--- src/rtl/rx_bit_timer.sv ---
// USB receive bit timer: recovers the mid-bit sample point from D+ edges,
// removes stuffed bits and marks byte boundaries for the receive shift register.
module rx_bit_timer #(
    parameter int CLKS_PER_BIT  = 8,
    parameter int SAMPLE_OFFSET = 3,
    parameter int BITS_PER_BYTE = 8,
    parameter int STUFF_RUN     = 6
) (
    input  logic clk,
    input  logic n_rst,
    input  logic rcving,
    input  logic d_edge,
    input  logic d_orig,
    output logic shift_enable,
    output logic byte_received,
    output logic stuff_err
);
    localparam int CW = $clog2(CLKS_PER_BIT);
    localparam int BW = $clog2(BITS_PER_BYTE);
    localparam int OW = $clog2(STUFF_RUN + 1);

    localparam logic [CW-1:0] CLK_LAST  = CW'(CLKS_PER_BIT - 1);
    localparam logic [CW-1:0] SAMPLE_PT = CW'(SAMPLE_OFFSET);
    localparam logic [BW-1:0] BIT_LAST  = BW'(BITS_PER_BYTE - 1);
    localparam logic [OW-1:0] ONES_MAX  = OW'(STUFF_RUN);

    logic [CW-1:0] clk_cnt;
    logic [BW-1:0] bit_cnt;
    logic [OW-1:0] ones_cnt;
    logic          sample_p0;
    logic          stuff_p0;
    logic          last_bit_p0;

    // An edge marks phase 0 of a new bit, so the following cycle is phase 1.
    function automatic logic [CW-1:0] next_phase(input logic [CW-1:0] cnt,
                                                 input logic          resync);
        if (resync)
            return CW'(1);
        else if (cnt == CLK_LAST)
            return '0;
        else
            return cnt + CW'(1);
    endfunction

    // Stage p0: sample point decode; an edge landing on it suppresses the sample
    assign sample_p0   = rcving && !d_edge && (clk_cnt == SAMPLE_PT);
    assign stuff_p0    = (ones_cnt == ONES_MAX);
    assign last_bit_p0 = (bit_cnt == BIT_LAST);

    always_ff @(posedge clk or negedge n_rst) begin
        if (!n_rst) begin
            clk_cnt  <= '0;
            bit_cnt  <= '0;
            ones_cnt <= '0;
        end else if (!rcving) begin
            clk_cnt  <= '0;
            bit_cnt  <= '0;
            ones_cnt <= '0;
        end else begin
            clk_cnt <= next_phase(clk_cnt, d_edge);
            if (sample_p0) begin
                if (stuff_p0) begin
                    ones_cnt <= '0;
                end else begin
                    ones_cnt <= d_orig ? ones_cnt + OW'(1) : '0;
                    bit_cnt  <= last_bit_p0 ? '0 : bit_cnt + BW'(1);
                end
            end
        end
    end

    // Stage p1: registered one-cycle pulses; sample_p0 already folds in rcving
    always_ff @(posedge clk or negedge n_rst) begin
        if (!n_rst) begin
            shift_enable  <= 1'b0;
            byte_received <= 1'b0;
            stuff_err     <= 1'b0;
        end else begin
            shift_enable  <= sample_p0 && !stuff_p0;
            byte_received <= sample_p0 && !stuff_p0 && last_bit_p0;
            stuff_err     <= sample_p0 && stuff_p0 && d_orig;
        end
    end

endmodule

--- config.mk ---
export PLATFORM = ihp-sg13g2
export DESIGN_NAME = rx_bit_timer
export DESIGN_NICKNAME = d
export VERILOG_FILES = /design/src/rtl/rx_bit_timer.sv
export SDC_FILE = /design/constraint.sdc
export NUM_CORES = 1
export LEC_CHECK = 0
export BUFFER_PORTS_ARGS = -buffer_cell sg13g2_buf_2
export CAP_MARGIN = 20
export CORE_AREA = 18 18 81 84
export CTS_CLUSTER_SIZE = 7
export DETAILED_ROUTE_END_ITERATION = 8
export DIE_AREA = 0 0 99 102
export RECOVER_POWER = 25
export SLEW_MARGIN = 20
export SYNTH_ARGS = -nofsm -noshare
export SYNTH_HDL_FRONTEND = slang
export SYNTH_SLANG_ARGS = --single-unit
--- constraint.sdc ---
create_clock -name clk -period 1.05 [get_ports clk]
set_input_delay 0.1575 -clock clk [delete_from_list [all_inputs] [get_ports clk]]
set_output_delay 0.1575 -clock clk [all_outputs]
set_load 0.05 [all_outputs]
==> out/qor.yml, run 1 <==
outcome:
  outcome: "finished clean"
synth:
  yosys-top-cells-area: "dfrbpq_1, a21oi_1, nand3b_1, o21ai_1, nand4_1"
  ys_types: 20
  ys_ff_latch: 12
  synth_top_area_cell: "dfrbpq_1"
  synth_xor_area_share_pct: 1.45
  syn_avg_cell_area_um2: 17.9
  yosys.area_share.simple_pct: 24.6
  synth_top_cell_area_share_pct: 58.7
  ys_seq_area_share_pct: 58.7
  synthMuxAreaShare_pct: 1.81
  synth-compound-area-share_pct: 9.96
  syn_nets: 61
  ys_warn_count: 1
  synth_comb_area_leader: "simple AND/OR/NAND/NOR gates"
  syn-cell-area_um2: 1000
  synthCells: 56
global_routing:
  grt_pass1_vias: 476
  groute.usage.overall_pct: 2.51
  grt_pass1_wl_um: 2710
  grt_start_max_net_pins: 8
  grt_overflow: 0
  grt_antenna_before_repair: 0
power:
  internal_power_mw: 0.690
  combPwrFrac_pct: 4.4
  p_sw_share_pct: 14.6
  clkPwrFrac_pct: 18.8
  ir_drop_mv: 1.78
  power_mw: 0.809
  sequentialPowerShare_pct: 76.7
  p_sw_mw: 0.118
  p_leak_nw: 181
  powerDensity_nw_per_um2: 690
sta:
  setup_viol: 0
  drv_fanout: 0
  fin_skew_ns: 0.00480
  timing.slew.headroom_pct: 92.5
  fmax_mhz: 1060
  finalCritPeriodShare_pct: 90.0
  worst_slew_pin_slew_ns: 0.189
  slew_violations: 0
  rsz0062_at_grt: "false"
  min_period_ns: 0.945
  hold_viol_final: 0
  worst_slack_ns: 0.105
  fin_setup_tns_ns: 0
final_layout:
  area_delta_synth_final_pct: 17.0
  diodes: 0
  utilization_pct: 29.2
  fin_nets: 83
  finalNonFillerCells: 76
  final_layout_size_suffix_gt1_share_pct: 17.1
clocking:
  ctsHtreeMaxLevel: 1
  cts-root-buf: "buf_2"
  cts_buffer_depth: 2
  insertion_delay_ns: 0.17
  tritoncts: "built"
  cts_buffers: 3
  clkTransAtPathRegs_ns: 0.07
  clock_sinks: 12
  ctsHoldBuffers: 0
critical_path:
  worst-r2r-setup-slack_ns: 0.11
  rr_startpoint: "clk_cnt[0]$_DFF_PN0_"
  ff2ff_path_depth: 5
  start_kind: "flop"
  path_delay_family: "simple AND/OR/NAND/NOR gates"
  cp-end-kind: "flop"
  cp_slowest_stage_delay_ns: 0.20
  cp.required_ns: 1.10
  r2r-end: "ones_cnt[1]$_DFFE_PN0P_"
  crit_arrival_ns: 0.99
  crit_buf_inv: 1
  path_cells: "buf_2 -> nand3b_1 -> or2_1 -> or3_1 -> a21oi_1"
  critical_path_peak_fanout: 5
  criticalPathCategory: "reg -> reg"
  crit_path_top_delay_cell: "dfrbpq_1"
hold_path:
  holdPathStages: 3
  hold_start: "d_edge"
  hold_end: "clk_cnt[0]$_DFF_PN0_"
  hp-class: "in -> reg"
place:
  place_inst: 69
  io_buffer_count: 7
  dp_hpwl_um: 1160
  routabilityCongestion: 0.436
  dpl_worst_slack_ns: 0.0843
route:
  drt_iter0_drc: 22
  wl_per_cell_um: 20.2
  firstDrtPassIters: 4
  vias: 461
  finalWirelength_um: 1540
  post_drt_via_cell_ratio: 6.07
  ant_nets: 0
  drc: 0
run:
  maxCapViolations: 0
floorplan:
  die_area_um2: 10100
  core_um2: 4010
  ios: 8
  initial_core_util_pct: 25.0
  tap_cells: 0
  die_x_um: 99
  num_rows: 17
  chipHeight_um: 102
[tightest hold or removal path, stage by stage]
cell     delay (ns)
buf_2          0.07
inv_1          0.03
a21oi_1        0.06
[metal layers]
layer   GRT usage, %  wire length (um)
Metal4             0                54
Metal3          3.98               719
Metal2          6.30               761
Metal5             0                 0
[logic make-up (layout without fill, tap and decap cells)]
family,Yosys count,in the layout
buffers and inverters,6,26
and+or+nand+nor,25,25
muxes,1,1
DFF,12,12
xor gates and xnor gates,1,1
AOI/OAI and AO/OA,11,11
[flip-flops by register name, indices dropped and copies added, names as in the netlist]
| register | flops |
|---|---|
| bit_cnt | 3 |
| clk_cnt | 3 |
| ones_cnt | 3 |
| byte_received | 1 |
| shift_enable | 1 |
| stuff_err | 1 |
[how the worst max path moves through the flow]
stage                          from                       to  slack (ns)  cells after the start
6_report       clk_cnt[0]$_DFF_PN0_  ones_cnt[1]$_DFFE_PN0P_        0.11                      5
5_1_grt        clk_cnt[0]$_DFF_PN0_  ones_cnt[1]$_DFFE_PN0P_        0.03                      5
4_1_cts        clk_cnt[0]$_DFF_PN0_  ones_cnt[1]$_DFFE_PN0P_        0.05                      5
3_5_place_dp   clk_cnt[0]$_DFF_PN0_  ones_cnt[1]$_DFFE_PN0P_        0.08                      5
3_3_place_gp   clk_cnt[0]$_DFF_PN0_  ones_cnt[1]$_DFFE_PN0P_        0.11                      5
2_1_floorplan  clk_cnt[0]$_DFF_PN0_   bit_cnt[2]$_DFFE_PN0P_        0.14                      5
[placed cells by master, fill, tap and decap left out, drive strengths merged]
cell type,n
or3,1
or2,1
nor4,1
inv,6
and2,2
nand3b,4
nand2b,3
buf,20
nand4,3
nor3,2
nor2,2
nand3,1
xnor2,1
o21ai,4
a21oi,7
dfrbpq,12
mux2,1
nand2,3
nor2b,2
[area by class of cell]
cell class / count / area (um^2)
Clock buffer: 3 / 27.2
Timing Repair Buffer: 17 / 143
Inverter: 6 / 34.5
Multi-Input combinational cell: 38 / 379
Fill cell: 269 / 2840
Sequential cell: 12 / 588
[timing repair]
item | 4_1_cts | 5_1_grt
setup buffers | 0 | 4
setup endpoints to repair | 0 | 4
hold endpoints to repair | 0 | 0
gates resized for setup | 0 | 1
[power by group through the flow]
stage	registers, mW	clock network, mW	logic [mW]
2_1_floorplan	0.635	0	0.0128
3_3_place_gp	0.633	0	0.0335
3_5_place_dp	0.634	0	0.0340
4_1_cts	0.621	0.156	0.0345
5_1_grt	0.620	0.172	0.0400
6_report	0.621	0.152	0.0357
[through the flow]
stage / instance area (um^2) / hold slack (ns)
6_report: 1170 / 0.178
5_1_grt: 1170 / 0.178
4_1_cts: 1140 / 0.177
3_5_place_dp: 1110 / 0.294
3_3_place_gp: 1110 / 0.293
2_1_floorplan: 1000 / 0.244
[cell usage after synthesis]
| cell | n |
|---|---|
| inv_1 | 5 |
| nand3_1 | 1 |
| nor4_1 | 1 |
| nand2b_1 | 3 |
| xnor2_1 | 1 |
| nand3b_1 | 4 |
| nor2b_1 | 1 |
| mux2_1 | 1 |
| a21oi_1 | 7 |
| nor3_1 | 2 |
| nor2_1 | 2 |
| inv_2 | 1 |
| o21ai_1 | 4 |
| nor2b_2 | 1 |
| dfrbpq_1 | 12 |
| and2_1 | 2 |
| or3_1 | 1 |
| nand2_1 | 3 |
| nand4_1 | 3 |
| or2_1 | 1 |
(Power assumes the default switching activity.)
==> run 2, diff against run 1 <==
--- a/config.mk
+++ b/config.mk
@@ -12,6 +12,7 @@
 export DETAILED_ROUTE_END_ITERATION = 8
 export DIE_AREA = 0 0 99 102
 export RECOVER_POWER = 25
+export SETUP_SLACK_MARGIN = 0.3
 export SLEW_MARGIN = 20
 export SYNTH_ARGS = -nofsm -noshare
 export SYNTH_HDL_FRONTEND = slang
==> out/qor.yml, run 2 (synthesized netlist as in run 1, its figures left out) <==
critical_path:
  path_cells: "and2_1 -> nand4_1 -> buf_2 -> inv_2 -> nand4_1 -> a21oi_1"
  criticalPathCategory: "reg -> reg"
  cpMostUsedCell: "nand4_1"
  cp-end-kind: "flop"
  start_kind: "flop"
  crit_arrival_ns: 0.91
  cp.required_ns: 1.10
  crit_path_top_delay_cell: "dfrbpq_2"
  cp_slowest_stage_delay_ns: 0.21
  critical_path_peak_fanout: 4
route:
  ant_nets: 0
  wl_per_cell_um: 21.5
  drc: 0
  wl_metal2_um: 871
  wl_metal4_um: 83
  post_drt_via_cell_ratio: 5.71
  wl_metal3_um: 762
  finalWirelength_um: 1720
  vias: 457
  firstDrtPassIters: 4
  drt_iter0_drc: 62
power:
  p_leak_nw: 176
  power_mw: 0.805
  powerDensity_nw_per_um2: 651
  ir_drop_mv: 3.74
place:
  io_buffer_count: 7
  dp_hpwl_um: 1130
  dpl_worst_slack_ns: 0.0835
  routabilityCongestion: 0.440
sta:
  slew_violations: 0
  drv_fanout: 0
  fmax_mhz: 1160
  hold_viol_final: 0
  timing.slew.headroom_pct: 92.6
  min_period_ns: 0.859
  worst_slack_ns: 0.191
  finalCritPeriodShare_pct: 81.8
  worst_slew_pin_slew_ns: 0.185
  fin_setup_tns_ns: 0
  fin_skew_ns: 0.00571
  setup_viol: 0
  rsz0062_at_grt: "true"
global_routing:
  grt_use_metal4_pct: 0
  grt_pass1_vias: 489
  grt_antenna_before_repair: 0
  grt_overflow: 0
  grt_pass1_wl_um: 3020
  use_metal3_pct: 4.05
  grt_use_metal2_pct: 7.01
  grt.busiest_layer: "Metal2"
  grt_start_max_net_pins: 8
  groute.usage.overall_pct: 2.69
clocking:
  ctsHoldBuffers: 0
  cts_buffer_depth: 2
  cts_buffers: 3
  insertion_delay_ns: 0.17
  tritoncts: "built"
  clkTransAtPathRegs_ns: 0.07
  clock_sinks: 12
  ctsHtreeMaxLevel: 1
  cts-root-buf: "buf_2"
final_layout:
  mostFrequentLayoutCells: "buf_2, buf_1, a21oi_1"
  final_common_cell: "buf_2"
  area_delta_synth_final_pct: 23.4
  diodes: 0
  fin_nets: 87
  top_regs: "bit_cnt: 3 flops, clk_cnt: 3 flops, ones_cnt: 3 flops"
  final_layout_size_suffix_gt1_share_pct: 30.0
  utilization_pct: 30.8
floorplan:
  die_area_um2: 10100
  initial_core_util_pct: 25.0
  num_rows: 17
  chipHeight_um: 102
  ios: 8
  core_um2: 4010
  die_x_um: 99
  tap_cells: 0
outcome:
  outcome: "finished clean"
hold_path:
  hp-class: "in -> reg"
run:
  maxCapViolations: 0
==> run 2: changes by cell type in the layout (fill, tap and decap cells not counted), sizes merged <==
cell,change
buf,+4
==> run 2: cell type report <==
type / count / area (um^2)
fillers: 273 / 2770
flip-flops and latches: 12 / 599
multi-input cells: 38 / 405
repair buffers: 21 / 171
inverters: 6 / 34.5
clock buffers: 3 / 27.2
==> run 2: critical path, delay by kind of cell (launching register included) <==
| family | cells | cell delay (ns) |
|---|---|---|
| simple gates | 3 | 0.29 |
| compound gates | 1 | 0.09 |
| buf+inv | 2 | 0.15 |
| flops | 1 | 0.21 |
==> run 2: layer usage <==
metal / up-vias / part of all wire (%)
Metal1: 250 / -
Metal2: 191 / 51
Metal3: 16 / 44
Metal4: 0 / 4.8
Metal5: - / 0
==> run 2: where the power goes <==
group | total (mW) | switching, mW | internal [mW]
clock | 0.143 | 0.0860 | 0.0571
sequential | 0.625 | 0.00312 | 0.622
combinational | 0.0366 | 0.0215 | 0.0151
==> run 2: worst paths after layout <==
path                                   startpoint                 endpoint  slack [ns]  cells after the start
max                          clk_cnt[0]$_DFF_PN0_   bit_cnt[2]$_DFFE_PN0P_        0.19                      6
min reg2reg                bit_cnt[2]$_DFFE_PN0P_   bit_cnt[2]$_DFFE_PN0P_        0.33                      2
max reg2reg                  clk_cnt[0]$_DFF_PN0_   bit_cnt[2]$_DFFE_PN0P_        0.19                      6
max in group asynchronous                   n_rst      stuff_err$_DFF_PN0_        0.51                      2
min in group asynchronous                   n_rst  ones_cnt[0]$_DFFE_PN0P_        0.30                      1
min                                        d_edge     clk_cnt[0]$_DFF_PN0_        0.17                      3
==> run 2: metrics by stage <==
step | area [um^2] | std cells | hold slack [ns]
3_5_place_dp | 1080 | 65 | 0.291
2_1_floorplan | 1010 | 56 | 0.249
5_1_grt | 1240 | 80 | 0.185
6_report | 1240 | 80 | 0.173
4_1_cts | 1210 | 78 | 0.164
3_3_place_gp | 1080 | 65 | 0.288
==> run 2: timing repair <==
item,CTS,global route
gates resized for setup,7,2
pin swaps,3,2
setup endpoints to repair,8,8
setup buffers,10,2
==> run 3, diff against run 2 <==
==> constraint.sdc (replaced) <==
create_clock -name clk -period 0.8 [get_ports clk]
set_input_delay 0.12 -clock clk [delete_from_list [all_inputs] [get_ports clk]]
set_output_delay 0.12 -clock clk [all_outputs]
set_load 0.05 [all_outputs]
==> out/qor.yml, run 3 (synthesized netlist as in run 1, its figures left out) <==
critical_path:
  path_delay_family: "buffers and inverters"
  path_cells: "buf_1 -> inv_1 -> nand4_1 -> buf_2 -> buf_1 -> o21ai_1 -> a21oi_1"
  cp.required_ns: 0.85
  cp-end-kind: "flop"
  start_kind: "flop"
  crit_arrival_ns: 0.93
  cp_slowest_stage_delay_ns: 0.20
  rr_startpoint: "clk_cnt[2]$_DFF_PN0_"
  critical_path_peak_fanout: 5
  critPathLaunch: "clk_cnt[2]$_DFF_PN0_"
  criticalPathCategory: "reg -> reg"
  crit_buf_inv: 4
  cpMostUsedCell: "buf_1"
  worst-r2r-setup-slack_ns: -0.08
  crit_path_top_delay_cell: "dfrbpq_2"
  ff2ff_path_depth: 7
  r2r-end: "bit_cnt[2]$_DFFE_PN0P_"
floorplan:
  num_rows: 17
  die_x_um: 99
  die_area_um2: 10100
  core_um2: 4010
  ios: 8
  tap_cells: 0
  chipHeight_um: 102
  initial_core_util_pct: 25.0
sta:
  finalCritPeriodShare_pct: 111
  rsz0062_at_grt: "true"
  setup_viol: 7
  fmax_mhz: 1130
  min_period_ns: 0.885
  timing.slew.headroom_pct: 92.4
  worst_slew_pin_slew_ns: 0.190
  drv_fanout: 0
  slew_violations: 0
  hold_viol_final: 0
  worst_slack_ns: -0.0847
  fin_skew_ns: 0.0104
outcome:
  outcome: "complete, but fails checks"
  violations: "setup timing"
route:
  drt_iter0_drc: 34
  wl_metal4_um: 74
  post_drt_via_cell_ratio: 5.43
  wl_per_cell_um: 20.8
  firstDrtPassIters: 3
  ant_nets: 0
  wl_metal2_um: 1030
  finalWirelength_um: 1830
  wl_metal3_um: 730
  vias: 478
  drc: 0
final_layout:
  finalNonFillerCells: 88
  top_regs: "bit_cnt: 3 flops, clk_cnt: 3 flops, ones_cnt: 3 flops"
  area_delta_synth_final_pct: 35.7
  fin_nets: 95
  nFillCells: 268
  design_area_um2: 1360
  final_common_cell: "buf_2"
  diodes: 0
  mostFrequentLayoutCells: "buf_2, buf_1, dfrbpq_2"
  final_layout_size_suffix_gt1_share_pct: 36.4
global_routing:
  grt_start_max_net_pins: 8
  grt_pass1_vias: 503
  grt_antenna_before_repair: 0
  grt_overflow: 0
  grt_pass1_wl_um: 2990
  groute.usage.overall_pct: 2.74
hold_path:
  hp-class: "in -> reg"
  hold_end: "clk_cnt[0]$_DFF_PN0_"
  hold_start: "d_edge"
  holdPathStages: 3
clocking:
  clkTransAtPathRegs_ns: 0.07
  ctsHoldBuffers: 0
  tritoncts: "built"
  ctsHtreeMaxLevel: 1
  insertion_delay_ns: 0.17
  cts_buffer_depth: 2
  clock_sinks: 12
  cts-root-buf: "buf_2"
  cts_buffers: 3
place:
  place_inst: 77
  dp_hpwl_um: 1250
  io_buffer_count: 7
  place_area_um2: 1180
  routabilityCongestion: 0.440
power:
  ir_drop_mv: 7.87
  p_leak_nw: 172
  powerDensity_nw_per_um2: 783
run:
  maxCapViolations: 0
run 3: changes by cell type in the layout (fill, tap and decap cells not counted), sizes merged:
cell | previous run | this run
buf | 24 | 32
run 3: worst reg2reg max path, stage delays in order, from the launching register on:
cell	delay, ns
dfrbpq_2	0.20
buf_1	0.06
inv_1	0.03
nand4_1	0.10
buf_2	0.12
buf_1	0.08
o21ai_1	0.08
a21oi_1	0.07
run 3: worst max path at each step:
| stage | endpoint | slack [ns] | cells after the start |
|---|---|---|---|
| floorplan | bit_cnt[2]$_DFFE_PN0P_ | -0.06 | 5 |
| global placement | bit_cnt[2]$_DFFE_PN0P_ | -0.008 | 7 |
| detailed placement | bit_cnt[2]$_DFFE_PN0P_ | -0.04 | 7 |
| CTS | bit_cnt[2]$_DFFE_PN0P_ | -0.06 | 6 |
| global route | bit_cnt[1]$_DFFE_PN0P_ | -0.17 | 7 |
| finish | bit_cnt[2]$_DFFE_PN0P_ | -0.08 | 7 |
run 3: layout make-up:
class                   instances  area, um^2  area share [%]
flip-flops and latches         12         601            44.2
repair buffers                 29         281            20.7
inverters                       6        38.1            2.80
clock buffers                   3        27.2            2.00
multi-input cells              38         412            30.3
run 3: through the flow:
stage	hold slack [ns]	setup TNS (ns)	util, %	setup slack [ns]	power, mW
final	0.125	-0.380	33.9	-0.0847	1.06
after global routing	0.119	-0.978	33.9	-0.168	1.10
after CTS	0.121	-0.204	32.7	-0.0615	1.07
after detailed placement	0.305	-0.102	29.4	-0.0435	0.882
after global placement	0.291	-0.0182	29.4	-0.00783	0.881
after floorplan	0.211	-0.102	-	-0.0596	0.851
run 3: timing repair:
item	CTS	global route
endpoints found under the setup margin	14	14
pin swaps	3	2
setup buffers	5	3
gates resized for setup	10	12
run 3: layer usage:
layer	track usage, %	share of wire [%]
Metal5	0	0
Metal4	0.423	4.0
Metal3	3.90	40
Metal2	7.01	56
run 3: report_power, final:
part / switching (mW) / internal [mW]
Combinational: 0.0305 / 0.0247
Sequential: 0.00354 / 0.816
Clock: 0.115 / 0.0750
Total: 0.149 / 0.915
